**src/rtl/hex_anim_pkg.sv**
```systemverilog
`default_nettype none
// ============================================================================
// Module   : hex_anim_pkg
// Brief    : Shared state encoding, segment indices and helpers for the
//            HEX ring animation controller.
// Revision : 1.0 - initial release
// ============================================================================
package hex_anim_pkg;

    typedef enum logic [1:0] {
        IDLE  = 2'd0,
        RUN   = 2'd1,
        PAUSE = 2'd2
    } state_t;

    localparam logic [2:0] SEG_A = 3'd0;
    localparam logic [2:0] SEG_B = 3'd1;
    localparam logic [2:0] SEG_C = 3'd2;
    localparam logic [2:0] SEG_D = 3'd3;
    localparam logic [2:0] SEG_E = 3'd4;
    localparam logic [2:0] SEG_F = 3'd5;
    localparam logic [2:0] SEG_G = 3'd6;

    localparam logic [6:0] BLANK = 7'h7F;

    // Location of one lit segment on the ring: which digit and which segment.
    typedef struct packed {
        logic [2:0] digit;
        logic [2:0] seg;
    } seg_loc_t;

    function automatic logic [6:0] seg_mask(input logic [2:0] seg);
        seg_mask = 7'b000_0001 << seg;
    endfunction

endpackage
`default_nettype wire

```
**src/rtl/step_prescaler.sv**
```systemverilog
`default_nettype none
// ============================================================================
// Module   : step_prescaler
// Brief    : Divides clk down to a one-cycle animation step tick every DIV
//            enabled cycles; holds its count while disabled.
// Revision : 1.0 - initial release
// ============================================================================
module step_prescaler #(
    parameter int DIV = 50_000_000
) (
    input  logic clk,
    input  logic reset,
    input  logic en,
    input  logic clr,
    output logic tick
);

    localparam int             c_CW  = $clog2(DIV);
    localparam logic [c_CW-1:0] c_TOP = c_CW'(DIV - 1);

    logic [c_CW-1:0] r_cnt;

    always_ff @(posedge clk) begin
        if (reset || clr) begin
            r_cnt <= '0;
        end else if (en) begin
            r_cnt <= (r_cnt == c_TOP) ? '0 : r_cnt + 1'b1;
        end
    end

    assign tick = en && (r_cnt == c_TOP);

endmodule
`default_nettype wire

```
**src/rtl/hex_ring_anim_ctrl.sv**
```systemverilog
`default_nettype none
// ============================================================================
// Module   : hex_ring_anim_ctrl
// Brief    : Running-segment animation around the outer ring of NUM_DIG
//            active-low 7-segment digits, with start/pause/stop control.
//            Optional macro HEX_TRAIL_EN also lights the trailing segment.
// Revision : 1.0 - initial release
// ============================================================================
module hex_ring_anim_ctrl
    import hex_anim_pkg::*;
#(
    parameter int NUM_DIG = 4,
    parameter int DIV     = 50_000_000
) (
    input  logic                              clk,
    input  logic                              reset,
    input  logic                              start,
    input  logic                              stop,
    input  logic                              dir,
    output logic [7*NUM_DIG-1:0]              segs,
    output logic                              running,
    output logic [$clog2(2*NUM_DIG+4)-1:0]    pos,
    output logic                              lap
);

    localparam int              c_L      = 2*NUM_DIG + 4;
    localparam int              c_PW     = $clog2(c_L);
    localparam logic [c_PW-1:0] c_LAST   = c_PW'(c_L - 1);
    localparam logic [c_PW-1:0] c_N      = c_PW'(NUM_DIG);
    localparam logic [c_PW-1:0] c_N_M1   = c_PW'(NUM_DIG - 1);
    localparam logic [c_PW-1:0] c_P_C    = c_PW'(NUM_DIG + 1);
    localparam logic [c_PW-1:0] c_P_DEND = c_PW'(2*NUM_DIG + 1);
    localparam logic [c_PW-1:0] c_P_E    = c_PW'(2*NUM_DIG + 2);

    state_t            r_state, w_state_nxt;
    logic [c_PW-1:0]   r_pos, w_pos_nxt;
    logic              r_lap, w_lap_nxt;
    logic              r_start_d, r_stop_d;
    logic              w_start_rise, w_stop_rise;
    logic              w_tick, w_presc_en, w_presc_clr;
    logic [c_PW-1:0]   w_pos_fwd, w_pos_bwd;
    seg_loc_t          w_head;

    assign w_start_rise = start & ~r_start_d;
    assign w_stop_rise  = stop  & ~r_stop_d;

    assign w_pos_fwd = (r_pos == c_LAST) ? '0 : r_pos + 1'b1;
    assign w_pos_bwd = (r_pos == '0) ? c_LAST : r_pos - 1'b1;

    assign w_presc_en  = (r_state == RUN);
    assign w_presc_clr = (r_state == IDLE);

    step_prescaler #(
        .DIV   (DIV)
    ) u_prescaler (
        .clk   (clk),
        .reset (reset),
        .en    (w_presc_en),
        .clr   (w_presc_clr),
        .tick  (w_tick)
    );

    always_ff @(posedge clk) begin
        if (reset) begin
            r_state   <= IDLE;
            r_pos     <= '0;
            r_lap     <= 1'b0;
            r_start_d <= 1'b0;
            r_stop_d  <= 1'b0;
        end else begin
            r_state   <= w_state_nxt;
            r_pos     <= w_pos_nxt;
            r_lap     <= w_lap_nxt;
            r_start_d <= start;
            r_stop_d  <= stop;
        end
    end

    // Stop is checked first everywhere so it wins over a simultaneous start.
    always_comb begin
        w_state_nxt = r_state;
        w_pos_nxt   = r_pos;
        w_lap_nxt   = 1'b0;
        case (r_state)
            IDLE: begin
                if (!w_stop_rise && w_start_rise) begin
                    w_state_nxt = RUN;
                    w_pos_nxt   = '0;
                end
            end
            RUN: begin
                if (w_tick) begin
                    w_pos_nxt = dir ? w_pos_bwd : w_pos_fwd;
                    w_lap_nxt = dir ? (r_pos == '0) : (r_pos == c_LAST);
                end
                if (w_stop_rise) begin
                    w_state_nxt = PAUSE;
                end
            end
            PAUSE: begin
                if (w_stop_rise) begin
                    w_state_nxt = IDLE;
                    w_pos_nxt   = '0;
                end else if (w_start_rise) begin
                    w_state_nxt = RUN;
                end
            end
            default: begin
                w_state_nxt = IDLE;
                w_pos_nxt   = '0;
            end
        endcase
    end

    // Ring walk: top edge left-to-right, down the right digit, bottom edge
    // right-to-left, then up the left digit.
    function automatic seg_loc_t decode(input logic [c_PW-1:0] p);
        seg_loc_t        loc;
        logic [c_PW-1:0] t;
        t = '0;
        if (p < c_N) begin
            t = p;
            loc.seg = SEG_A;
        end else if (p == c_N) begin
            t = c_N_M1;
            loc.seg = SEG_B;
        end else if (p == c_P_C) begin
            t = c_N_M1;
            loc.seg = SEG_C;
        end else if (p <= c_P_DEND) begin
            t = c_P_DEND - p;
            loc.seg = SEG_D;
        end else if (p == c_P_E) begin
            loc.seg = SEG_E;
        end else begin
            loc.seg = SEG_F;
        end
        loc.digit = 3'(t);
        return loc;
    endfunction

    assign w_head = decode(r_pos);

`ifdef HEX_TRAIL_EN
    logic [c_PW-1:0] w_trail_pos;
    seg_loc_t        w_trail;
    assign w_trail_pos = dir ? w_pos_fwd : w_pos_bwd;
    assign w_trail     = decode(w_trail_pos);
`endif

    for (genvar k = 0; k < NUM_DIG; k++) begin : g_digit
        localparam logic [2:0] c_K = 3'(k);
        logic [6:0] w_dig;
        always_comb begin
            w_dig = BLANK;
            if (r_state != IDLE) begin
                if (w_head.digit == c_K) begin
                    w_dig = w_dig & ~seg_mask(w_head.seg);
                end
`ifdef HEX_TRAIL_EN
                if (w_trail.digit == c_K) begin
                    w_dig = w_dig & ~seg_mask(w_trail.seg);
                end
`endif
            end
        end
        assign segs[7*k +: 7] = w_dig;
    end

    assign running = (r_state == RUN);
    assign pos     = r_pos;
    assign lap     = r_lap;

endmodule
`default_nettype wire
```
**config.mk**
```make
export PLATFORM = asap7
export DESIGN_NAME = hex_ring_anim_ctrl
export DESIGN_NICKNAME = d
export VERILOG_FILES = /design/src/rtl/hex_anim_pkg.sv /design/src/rtl/step_prescaler.sv /design/src/rtl/hex_ring_anim_ctrl.sv
export SDC_FILE = /design/constraint.sdc
export NUM_CORES = 1
export LEC_CHECK = 0
export BUFFER_PORTS_ARGS = -buffer_cell BUFx2_ASAP7_75t_R
export CAP_MARGIN = 25
export CORE_MARGIN = 1.2
export CORE_UTILIZATION = 25
export CORNER = WC
export CTS_BUF_LIST = BUFx4_ASAP7_75t_R
export CTS_CLUSTER_DIAMETER = 50
export DETAILED_ROUTE_END_ITERATION = 16
export PLACE_DENSITY_LB_ADDON = 0.08
export SYNTH_ARGS = -nofsm -noshare
export SYNTH_HDL_FRONTEND = slang
export SYNTH_HIERARCHICAL = 1
export SYNTH_MINIMUM_KEEP_SIZE = 0
export SYNTH_SLANG_ARGS = --single-unit
```
**constraint.sdc**
```tcl
# times in ps, capacitances in fF
create_clock -name clk -period 680 [get_ports clk]
set_clock_uncertainty 20 [all_clocks]
set_input_delay 34 -clock clk [delete_from_list [all_inputs] [get_ports clk]]
set_output_delay 34 -clock clk [all_outputs]
set_load 5 [all_outputs]
```
==> metrics.md, run 1 <==
| Metric | Value |
|---|---|
| Outcome | `finished clean` |
| GRT Util Overall | `4.26%` |
| Total number of vias | `2091` |
| Slew Viols, Final | `0` |
| Crit. End Element | `flop` |
| Pwr dens | `approximately 2500 mW/mm^2` |
| Pleak | `approximately 420 nW` |
| Post-Route Setup TNS | `0 ps` |
| Most used cell, CP | `INVx1` |
| HP Class | `in2reg` |
| Syn Area/Cell | `between 0.1 and 0.15 sq um` |
| DR WL/cell | `roughly 1.8 um` |
| WL final | `617 um` |
| Layout cell share with drive strength beyond 1 | `between 30% and 40%` |
| Syn Std Cell Area | `30.8 sq um` |
| CTS Buf Count | `5` |
| Worst vdd ir | `approximately 0.65 mV` |
| # fillers | `578` |
| Clock share of power | `32.6%` |
| Root buf cell | `BUFx4` |
| Flop pwr share | `a little under three fifths` |
| CP max stage delay | `113 ps` |
| Vias in the first global route | `~2000` |
| 1st-iter DRT viols | `41` |
| CP Launch Type | `flop` |
| Share of the synthesized area in the top cell type | `between 30% and 40%` |
| DR pass1 iterations | `4` |
| Final nets | `271` |
| RSZ-0062 raised after global routing | `no` |
| Sw Ratio | `24.7%` |
| Post-Syn Instances | `244` |
| Rel. slew slack | `32.2%` |
| Number of I/O pins | `39` |
| Max-cap viol count | `0` |
| Switching power | `20.9 uW` |
| WP data arrival | `between 600 and 700 ps` |
| Synth area leader | `DFFHQNx1` |
| Worst setup margin | `83.9 ps` |
| Port bufs | `22` |
| Final setup vio count | `0` |
| Slew @ Worst Pin | `217 ps` |
| Slowest cell on the critical path | `DFFHQNx1` |
| Minimum clock period | `596 ps` |
| Routability Congestion | `0.514` |
| Final Hold Fails | `0` |
| Initial Util | `25.9%` |
| ANT cells | `0` |
| Core area | `119 sq um` |
| First-pass GRT wire length | `about 1000 um` |
| Synth cell types | `34` |
| Power share of the combinational group | `10.0%` |
| Area delta synth->final | `10.5%` |
| Largest cells by area after synthesis | `DFFHQNx1 33%, OR3x1 7.4%, XOR2x2 5.2%` |
| Seq/Total Area, Yosys | `33.2%` |
| Layout Cells excl Fill | `about 350` |
| Clock-pin transition on the worst setup and hold timing paths | `31 ps` |
| Yosys Warn Count | `33` |
| Die Width | `13.5 um` |
| Clock buffer depth | `2` |
| Pre-CTS setup slack | `77.8 ps` |
| Die ar. | `~180 sq um` |
| DPL Wire Length | `~460 um` |
| Congestion Overflow GR | `0` |
| P_int | `63.1 uW` |
| Htree depth | `2` |
| CTS tree | `built` |
| Placement row count | `40` |
| # DRC | `0` |
| Placed insts | `334` |
| Fmax | `1680 MHz` |
| Setup Crit Path Kind | `reg2reg` |
| Critical-path cell list | `INVx1 > NOR2x1 > INVx1 > OR4x1 > OR5x1 > XOR2x2 > AND2x2` |
| Crit path max fanout | `12` |
| ANT nets after route | `0` |
| WP data required | `a little over 700 ps` |
| Period utilisation layout | `87.7%` |
| #FFs+latches synth | `35` |
| Die span in y | `13.5 um` |
| Largest net degree at the start of global routing | `17` |
| Power, Total | `84.5 uW` |
| Clk sinks | `35` |
| Via-to-Cell Ratio | `6.06` |
| Worst-skew pair later-pin latency | `79 ps` |
==> through the flow <==
step           util, %  cell area, sq um  hold WS [ps]
2_1_floorplan        -              31.4          23.6
3_3_place_gp      27.8              33.0          53.0
3_5_place_dp      27.8              33.0          53.3
4_1_cts           28.6              34.0          3.10
5_1_grt           28.6              34.0          2.33
6_report          28.6              34.0          6.94
==> registers in the layout, indices dropped and copies added (netlist names) <==
signal             cells
pos                    4
r_start_d              1
r_stop_d               1
lap                    1
r_state                2
u_prescaler/r_cnt     26
==> cells by family after synthesis <==
| logic type | count (synthesis) | share of synthesized area (%) |
|---|---|---|
| flip-flops | 35 | 33.2 |
| AO/OA/AOI/OAI | 27 | 10.1 |
| other | 1 | 0.142 |
| AND/OR/NAND/NOR | 125 | 39.7 |
| XOR/XNOR | 13 | 6.77 |
| buffers and inverters | 43 | 10.1 |
==> per-layer routing <==
metal	global-route usage [%]	routed length, um
M2	9.74	278
M5	2.03	31
M7	0	0
M3	7.72	278
M4	1.49	28
M6	0	0
==> worst max-delay path, delay by kind of cell, from the launching register on <==
family	cells	cell delay (ps)
XOR/XNOR	1	62
AND/OR/NAND/NOR	4	298
flip-flops	1	113
buffers and inverters	2	84
==> final cells by class <==
cell class	instances	area, sq um	area share (%)
Sequential cell	35	10.2	30.0
Inverter	14	0.627	1.84
Multi-Input combinational cell	165	17.4	51.2
Timing Repair Buffer	29	2.11	6.22
Tap cell	80	2.33	6.86
Tie cell	16	0.700	2.06
Clock buffer	6	0.612	1.80
==> cells in the mapped netlist <==
master,number
AO21x1,7
OR4x2,4
OA21x2,1
AO32x1,1
AND2x2,17
OR3x1,26
OA211x2,3
XOR2x2,10
AND5x1,3
OAI21x1,10
AND3x1,12
TIEHIx1,1
AND3x4,1
OAI22x1,2
OR4x1,13
OA222x2,1
AOI21x1,1
AND4x1,2
NOR2x1,6
OR5x1,7
XNOR2x2,3
DFFHQNx1,35
AND3x2,3
OR2x4,2
INVx1,13
OR2x2,11
BUFx3,6
INVx2,1
BUFx2,19
NOR3x2,1
NAND2x1,13
BUFx6f,4
AND2x4,4
AOI211x1,1
==> placed cells by master (no fill, tap or decap), drive strengths merged <==
cell     n
DFFHQN  35
BUF     35
OR3     26
AND2    21
OR4     17
TIEHI   16
AND3    16
INV     14
NAND2   13
OR2     13
OAI21   10
XOR2    10
AO21     7
OR5      7
NOR2     6
AND5     3
XNOR2    3
OA211    3
OAI22    2
AND4     2
NOR3     1
OA21     1
AO32     1
AOI21    1
OA222    1
AOI211   1
==> power groups by stage <==
stage	sequential (mW)	combinational, mW	clock (mW)
2_1_floorplan	0.0503	0.00808	0
3_3_place_gp	0.0504	0.00814	0
3_5_place_dp	0.0504	0.00807	0
4_1_cts	0.0485	0.00846	0.0286
5_1_grt	0.0485	0.00891	0.0305
6_report	0.0485	0.00843	0.0275
==> final timing paths <==
| path | startpoint | cells past startpoint | slack, ps | to |
|---|---|---|---|---|
| setup / recovery | r_state[1] | 7 | 84 | u_prescaler/r_cnt[15] |
| hold reg to reg | u_prescaler/r_cnt[4] | 2 | 84 | u_prescaler/r_cnt[4] |
| hold / removal | stop | 4 | 7 | r_state[0] |
| setup reg to reg | r_state[1] | 7 | 84 | u_prescaler/r_cnt[15] |
==> repair_timing <==
item,CTS,global route
setup buffers,0,0
gates resized for setup,0,0
endpoints found under the hold margin,7,0
hold buffers,5,0
endpoints found under the setup margin,0,0
No activity file was read; power rests on OpenSTA's default activity.
==> inputs of run 2 (changes only) <==
Clock period 680 ps to 606 ps, I/O delays scaled along.
==> metrics.md, run 2 (synthesis results as in run 1) <==
| Metric | Value |
|---|---|
| Clock-pin transition on the worst setup and hold timing paths | `35 ps (+4 ps)` |
| Setup Crit Path Kind | `reg2reg` |
| Die span in y | `13.5 um (unchanged)` |
| Layout Cells excl Fill | `353 (+2.3%)` |
| Slowest cell on the critical path | `DFFHQNx1` |
| Rel. slew slack | `30.7% (-1.5 points)` |
| Top Family by Delay on Critical Path | `simple AND/OR/NAND/NOR gates` |
| Vias in the first global route | `2035 (+2.7%)` |
| Root buf cell | `BUFx4` |
| Port bufs | `22 (unchanged)` |
| Worst vdd ir | `0.913 mV (+40%)` |
| Clk sinks | `35 (unchanged)` |
| HP Class | `in2reg` |
| Layout cell share with drive strength beyond 1 | `38.5% (+1.9 points)` |
| Minimum clock period | `528 ps (-68.2 ps)` |
| DR WL/cell | `1.75 um (-1.9%)` |
| WP data required | `641 ps (-81 ps)` |
| Via-to-Cell Ratio | `5.93 (-2.2%)` |
| DPL Wire Length | `472 um (+3.5%)` |
| Htree depth | `2 (unchanged)` |
| Core area | `119 sq um (unchanged)` |
| Final instance area | `34.5 sq um (+1.6%)` |
| Post-CTS sizing | `0 (unchanged)` |
| Slew Viols, Final | `0 (unchanged)` |
| Most frequent cells in the layout | `35 x DFFHQNx1, 34 x BUFx2, 26 x OR3x1` |
| ANT nets after route | `0 (unchanged)` |
| Final nets | `277 (+2.2%)` |
| Placement row count | `40 (unchanged)` |
| CP max stage delay | `102 ps (-11 ps)` |
| Total number of vias | `2092 (+0.048%)` |
| GRT Util Overall | `4.37% (+0.11 points)` |
| Commonest non-fill, non-tap cell in the layout | `DFFHQNx1` |
| # DRC | `0 (unchanged)` |
| CTS Buf Count | `5 (unchanged)` |
| Reg2reg path depth | `9 (+2)` |
| WP data arrival | `563 ps (-75 ps)` |
| Placed inst area | `33.5 sq um (+1.4%)` |
| ANT cells | `0 (unchanged)` |
| CP Launch Type | `flop` |
| Pwr dens | `2780 mW/mm^2 (+12%)` |
| Worst-skew pair later-pin latency | `80 ps (about the same)` |
| RSZ-0062 raised after global routing | `no` |
| Power, Total | `95.9 uW (+14%)` |
| Slew @ Worst Pin | `222 ps (+4.72 ps)` |
| Crit. End Element | `flop` |
| Post-CTS setup buffers | `0 (unchanged)` |
| Congestion Overflow GR | `0 (unchanged)` |
| Die ar. | `182 sq um (unchanged)` |
| WL final | `619 um (+0.32%)` |
| Routability Congestion | `0.514 (about the same)` |
| DR pass1 iterations | `3 (-1)` |
| Period utilisation layout | `87.1% (-0.55 points)` |
| Area delta synth->final | `12.2%` |
| Core Util, Final | `29.0% (+0.45 points)` |
| Final Hold Fails | `0 (unchanged)` |
| Outcome | `finished clean` |
| Post-Route Setup TNS | `0 ps (unchanged)` |
| Critical-path cell list | `AND4x1 > AND5x1 > AND5x1 > AND2x2 > INVx1 > OR3x1 > OR2x2 > AO21x1 > OAI21x1` |
| Die Width | `13.5 um (unchanged)` |
| CTS tree | `built` |
| Largest Register | `u_prescaler/r_cnt` |
| Number of I/O pins | `39 (unchanged)` |
| Max-cap viol count | `0 (unchanged)` |
| Max reg flops | `26 (unchanged)` |
| Pleak | `428 nW (+2.6%)` |
| Hold buffers post-CTS | `5 (unchanged)` |
| Fmax | `1890 MHz (+13%)` |
| Buffer and inverter count on the worst path | `1 (-1)` |
| Crit. path cell count | `9 (+2)` |
| Final setup vio count | `0 (unchanged)` |
| Crit path max fanout | `5 (-7)` |
| Initial Util | `25.9% (unchanged)` |
| 1st-iter DRT viols | `40 (-2.4%)` |
| Worst Hold Path Cells | `4 (unchanged)` |
| Placed insts | `340 (+1.8%)` |
| First-pass GRT wire length | `1020 um (+5.0%)` |
| Most used cell, CP | `AND5x1` |
| Clock buffer depth | `2 (unchanged)` |
| Largest net degree at the start of global routing | `17 (unchanged)` |
==> run 2: worst min-delay path, stage by stage <==
cell and delay, ps:
BUFx2 19, BUFx2 26, NAND2x1 21, AND3x1 28
==> run 2: where the power goes <==
group          internal [mW]  switching [mW]
Combinational        0.00307         0.00652
Clock                 0.0129          0.0189
Sequential            0.0539        0.000186
==> run 2: cell type report <==
class | count | area [sq um]
Tap cell | 80 | 2.33
Inverter | 14 | 0.627
Tie cell | 16 | 0.700
Multi-Input combinational cell | 165 | 17.4
Clock buffer | 5 | 0.510
Fill cell | 588 | 84.4
Timing Repair Buffer | 35 | 2.57
Sequential cell | 35 | 10.2
Clock inverter | 3 | 0.190
==> run 2: per-stage QoR <==
stage                     worst slack [ps]  hold slack [ps]
after floorplan                       40.6             19.9
after global placement                86.3             49.5
after detailed placement              80.5             50.0
after CTS                             73.9            0.153
after global routing                  55.8             2.41
final                                 78.1             1.86
==> run 2: per-layer routing <==
layer  routed length [um]  track usage [%]  up-vias
M1                      -                -      875
M2                    277             10.2     1113
M3                    288             8.17       68
M4                     25             1.20       36
M5                     28             1.80        0
M6                      0                0        0
M7                      0                0        -
==> run 2: path summary, 6_finish.rpt <==
kind	start	to	slack (ps)
worst max-delay path	u_prescaler/r_cnt[8]	pos[1]	78
worst min-delay path	stop	r_state[0]	2
worst max register to register	u_prescaler/r_cnt[8]	pos[1]	78
worst min register to register	u_prescaler/r_cnt[4]	u_prescaler/r_cnt[4]	83
==> inputs of run 3 (changes only) <==
Settings changed: CAP_MARGIN 25 to 0, REMOVE_ABC_BUFFERS set to 1, SYNTH_HIERARCHICAL 1 to not set, SYNTH_MINIMUM_KEEP_SIZE 0 to not set.
==> metrics.md, run 3 <==
| Metric | Value |
|---|---|
| Max reg flops | `26 (unchanged)` |
| First-pass GRT wire length | `1050 um (+2.6%)` |
| Placed insts | `350 (+2.9%)` |
| Synth area leader | `DFFHQNx1` |
| Initial Util | `25.9% (+0.077 points)` |
| Final nets | `289 (+4.3%)` |
| Crit. End Element | `flop` |
| Commonest non-fill, non-tap cell in the layout | `DFFHQNx1` |
| Setup Crit Path Kind | `reg2reg` |
| Number of I/O pins | `39 (unchanged)` |
| Layout cell share with drive strength beyond 1 | `32.6% (-5.8 points)` |
| Final Hold Fails | `0 (unchanged)` |
| # DRC | `0 (unchanged)` |
| Power, Total | `97.7 uW (+1.9%)` |
| Largest net degree at the start of global routing | `18 (+1)` |
| Post-synth top flop | `DFFHQNx1` |
| Htree depth | `2 (unchanged)` |
| Layout Cells excl Fill | `365 (+3.4%)` |
| Fin Hold WS | `11.9 ps (+10.0 ps)` |
| Crit. path cell count | `5 (-4)` |
| Synth cell types | `26 (-24%)` |
| Most frequent cells in the layout | `35 x DFFHQNx1, 33 x BUFx2, 25 x OR3x1` |
| Reg2reg path depth | `5 (-4)` |
| Final instance area | `34.9 sq um (+0.93%)` |
| CP max stage delay | `107 ps (+6 ps)` |
| DPL Wire Length | `517 um (+9.5%)` |
| Most used cell, CP | `OR3x1` |
| 1st-iter DRT viols | `72 (+80%)` |
| Top Family by Delay on Critical Path | `simple AND/OR/NAND/NOR gates` |
| Slew @ Worst Pin | `205 ps (-16.6 ps)` |
| HP Class | `in2reg` |
| Rel. slew slack | `35.9% (+5.2 points)` |
| Root buf cell | `BUFx4` |
| Max-cap viol count | `0 (unchanged)` |
| Outcome | `finished clean` |
| Clk sinks | `35 (unchanged)` |
| Largest cells by area after synthesis | `DFFHQNx1 33%, OR3x1 7.0%, OR4x1 6.9%` |
| Count leader, synth | `DFFHQNx1` |
| Port bufs | `22 (unchanged)` |
| CP Launch Type | `flop` |
| WL final | `660 um (+6.6%)` |
| Synth top cells by count | `35 x DFFHQNx1, 26 x BUFx2, 25 x OR3x1` |
| WL M2 | `277 um (unchanged)` |
| Asr flop ratio synth | `0% (unchanged)` |
| DR WL/cell | `1.81 um (+3.1%)` |
| Fmax | `1950 MHz (+2.9%)` |
| #FFs+latches synth | `35 (unchanged)` |
| Minimum clock period | `513 ps (-14.9 ps)` |
| CTS Buf Count | `5 (unchanged)` |
| Vias in the first global route | `2136 (+5.0%)` |
| Share of the synthesized area in the top cell type | `32.7% (-0.42 points)` |
| WP data arrival | `576 ps (+13 ps)` |
| Pleak | `420 nW (-1.7%)` |
| Congestion Overflow GR | `0 (unchanged)` |
| Final setup vio count | `0 (unchanged)` |
| Clock-pin transition on the worst setup and hold timing paths | `37 ps (+2 ps)` |
| Seq/Total Area, Yosys | `32.7% (-0.42 points)` |
| M3 wire length | `322 um (+12%)` |
| Worst vdd ir | `0.907 mV (-0.73%)` |
| Period utilisation layout | `84.6% (-2.5 points)` |
| Crit path max fanout | `12 (+7)` |
| Buffer and inverter count on the worst path | `0 (-1)` |
| Post-Syn Instances | `260 (+6.6%)` |
| Placement row count | `40 (unchanged)` |
| Core area | `120 sq um (+0.98%)` |
| Via-to-Cell Ratio | `6.13 (+3.4%)` |
| GRT Util Overall | `4.52% (+0.16 points)` |
| Worst-skew pair later-pin latency | `83 ps (+3 ps)` |
| Post-CTS setup buffers | `0 (unchanged)` |
| Die Width | `13.6 um (+0.53%)` |
| ANT cells | `0 (unchanged)` |
| Routability Congestion | `0.507 (-1.3%)` |
| Total number of vias | `2236 (+6.9%)` |
| CTS tree | `built` |
| WP data required | `669 ps (+28 ps)` |
| Syn Std Cell Area | `31.2 sq um (+1.3%)` |
| Clock buffer depth | `2 (unchanged)` |
| Slew Viols, Final | `0 (unchanged)` |
| Slowest cell on the critical path | `DFFHQNx1` |
| Die span in y | `13.6 um (+0.53%)` |
| Die ar. | `184 sq um (+1.1%)` |
| Post-Route Setup TNS | `0 ps (unchanged)` |
| Largest Register | `u_prescaler.r_cnt` |
| Yosys Warn Count | `1 (-97%)` |
| # fillers | `592 (+0.68%)` |
| Placed inst area | `33.6 sq um (+0.39%)` |
| RSZ-0062 raised after global routing | `no` |
| Worst Hold Path Cells | `4 (unchanged)` |
| Critical-path cell list | `OR3x1 > OR3x1 > OR5x1 > OA21x2 > OA211x2` |
| ANT nets after route | `0 (unchanged)` |
| WL M4 | `40 um (+60%)` |
| Area delta synth->final | `11.8%` |
| DR pass1 iterations | `4 (+1)` |
| Syn Area/Cell | `0.120 sq um (-5.0%)` |
| Pwr dens | `2800 mW/mm^2 (+0.92%)` |
run 3: cell count changes after synthesis, moves of 4 or more:
cell,before,now
INVx1,13,23
AND3x1,12,21
OR4x1,13,21
BUFx2,19,26
AND2x4,4,0
OA21x2,1,5
OR4x2,4,0
run 3: kinds of logic after synthesis:
kind of cell,share of synthesized area (%)
AOI/OAI and AO/OA,11.0
DFF,32.7
buffers and inverters,11.1
and+or+nand+nor,37.8
other,0.140
xor gates and xnor gates,7.20
run 3: report_power, final:
part	leakage, nW	internal, mW	total (mW)	switching (mW)
Sequential	88.5	0.0539	0.0542	0.000273
Clock	11.8	0.0134	0.0334	0.0200
Combinational	320	0.00301	0.0100	0.00671
Total	420	0.0703	0.0977	0.0270
run 3: path summary, 6_finish.rpt:
check             slack [ps]                 start                     to
setup / recovery          93  u_prescaler.r_cnt[0]  u_prescaler.r_cnt[13]
hold / removal            12                  stop               r_stop_d
setup reg to reg          93  u_prescaler.r_cnt[0]  u_prescaler.r_cnt[13]
hold reg to reg           86  u_prescaler.r_cnt[5]   u_prescaler.r_cnt[5]
run 3: timing repair:
action | in CTS | in global routing
endpoints found under the hold margin | 4 | 0
resized for setup | 0 | 0
hold buffers | 7 | 0
run 3: per-layer routing:
| metal | global-route usage (%) | share of wire [%] | vias up |
|---|---|---|---|
| M1 | - | - | 920 |
| M2 | 9.97 | 42 | 1202 |
| M3 | 9.07 | 49 | 92 |
| M4 | 1.57 | 6.1 | 22 |
| M5 | 1.45 | 3.0 | 0 |
| M6 | 0 | 0 | 0 |
| M7 | 0 | 0 | - |
run 3: layout make-up:
class                   instances  area, sq um  share of cell area (%)
multi-input cells             170         17.5                    50.1
clock buffers                   5        0.510                    1.46
repair buffers                 33         2.41                    6.90
inverters                      23         1.01                    2.89
flip-flops and latches         35         10.2                    29.3
tie cells                      16        0.700                    2.01
well taps                      80         2.33                    6.69
clock inverters                 3        0.233                   0.669
run 3: metrics by stage:
stage / worst slack [ps] / utilization [%]
3_5_place_dp: 94.0 / 28.0
5_1_grt: 80.7 / 29.0
2_1_floorplan: 126 / -
4_1_cts: 92.3 / 29.0
6_report: 93.0 / 29.0
3_3_place_gp: 100 / 28.0
run 3: worst reg2reg max path: cells and delay by family, from the launching register on:
family	cells	stage delay [ps]
AOI/OAI and AO/OA	2	135
DFF	1	107
and+or+nand+nor	3	252
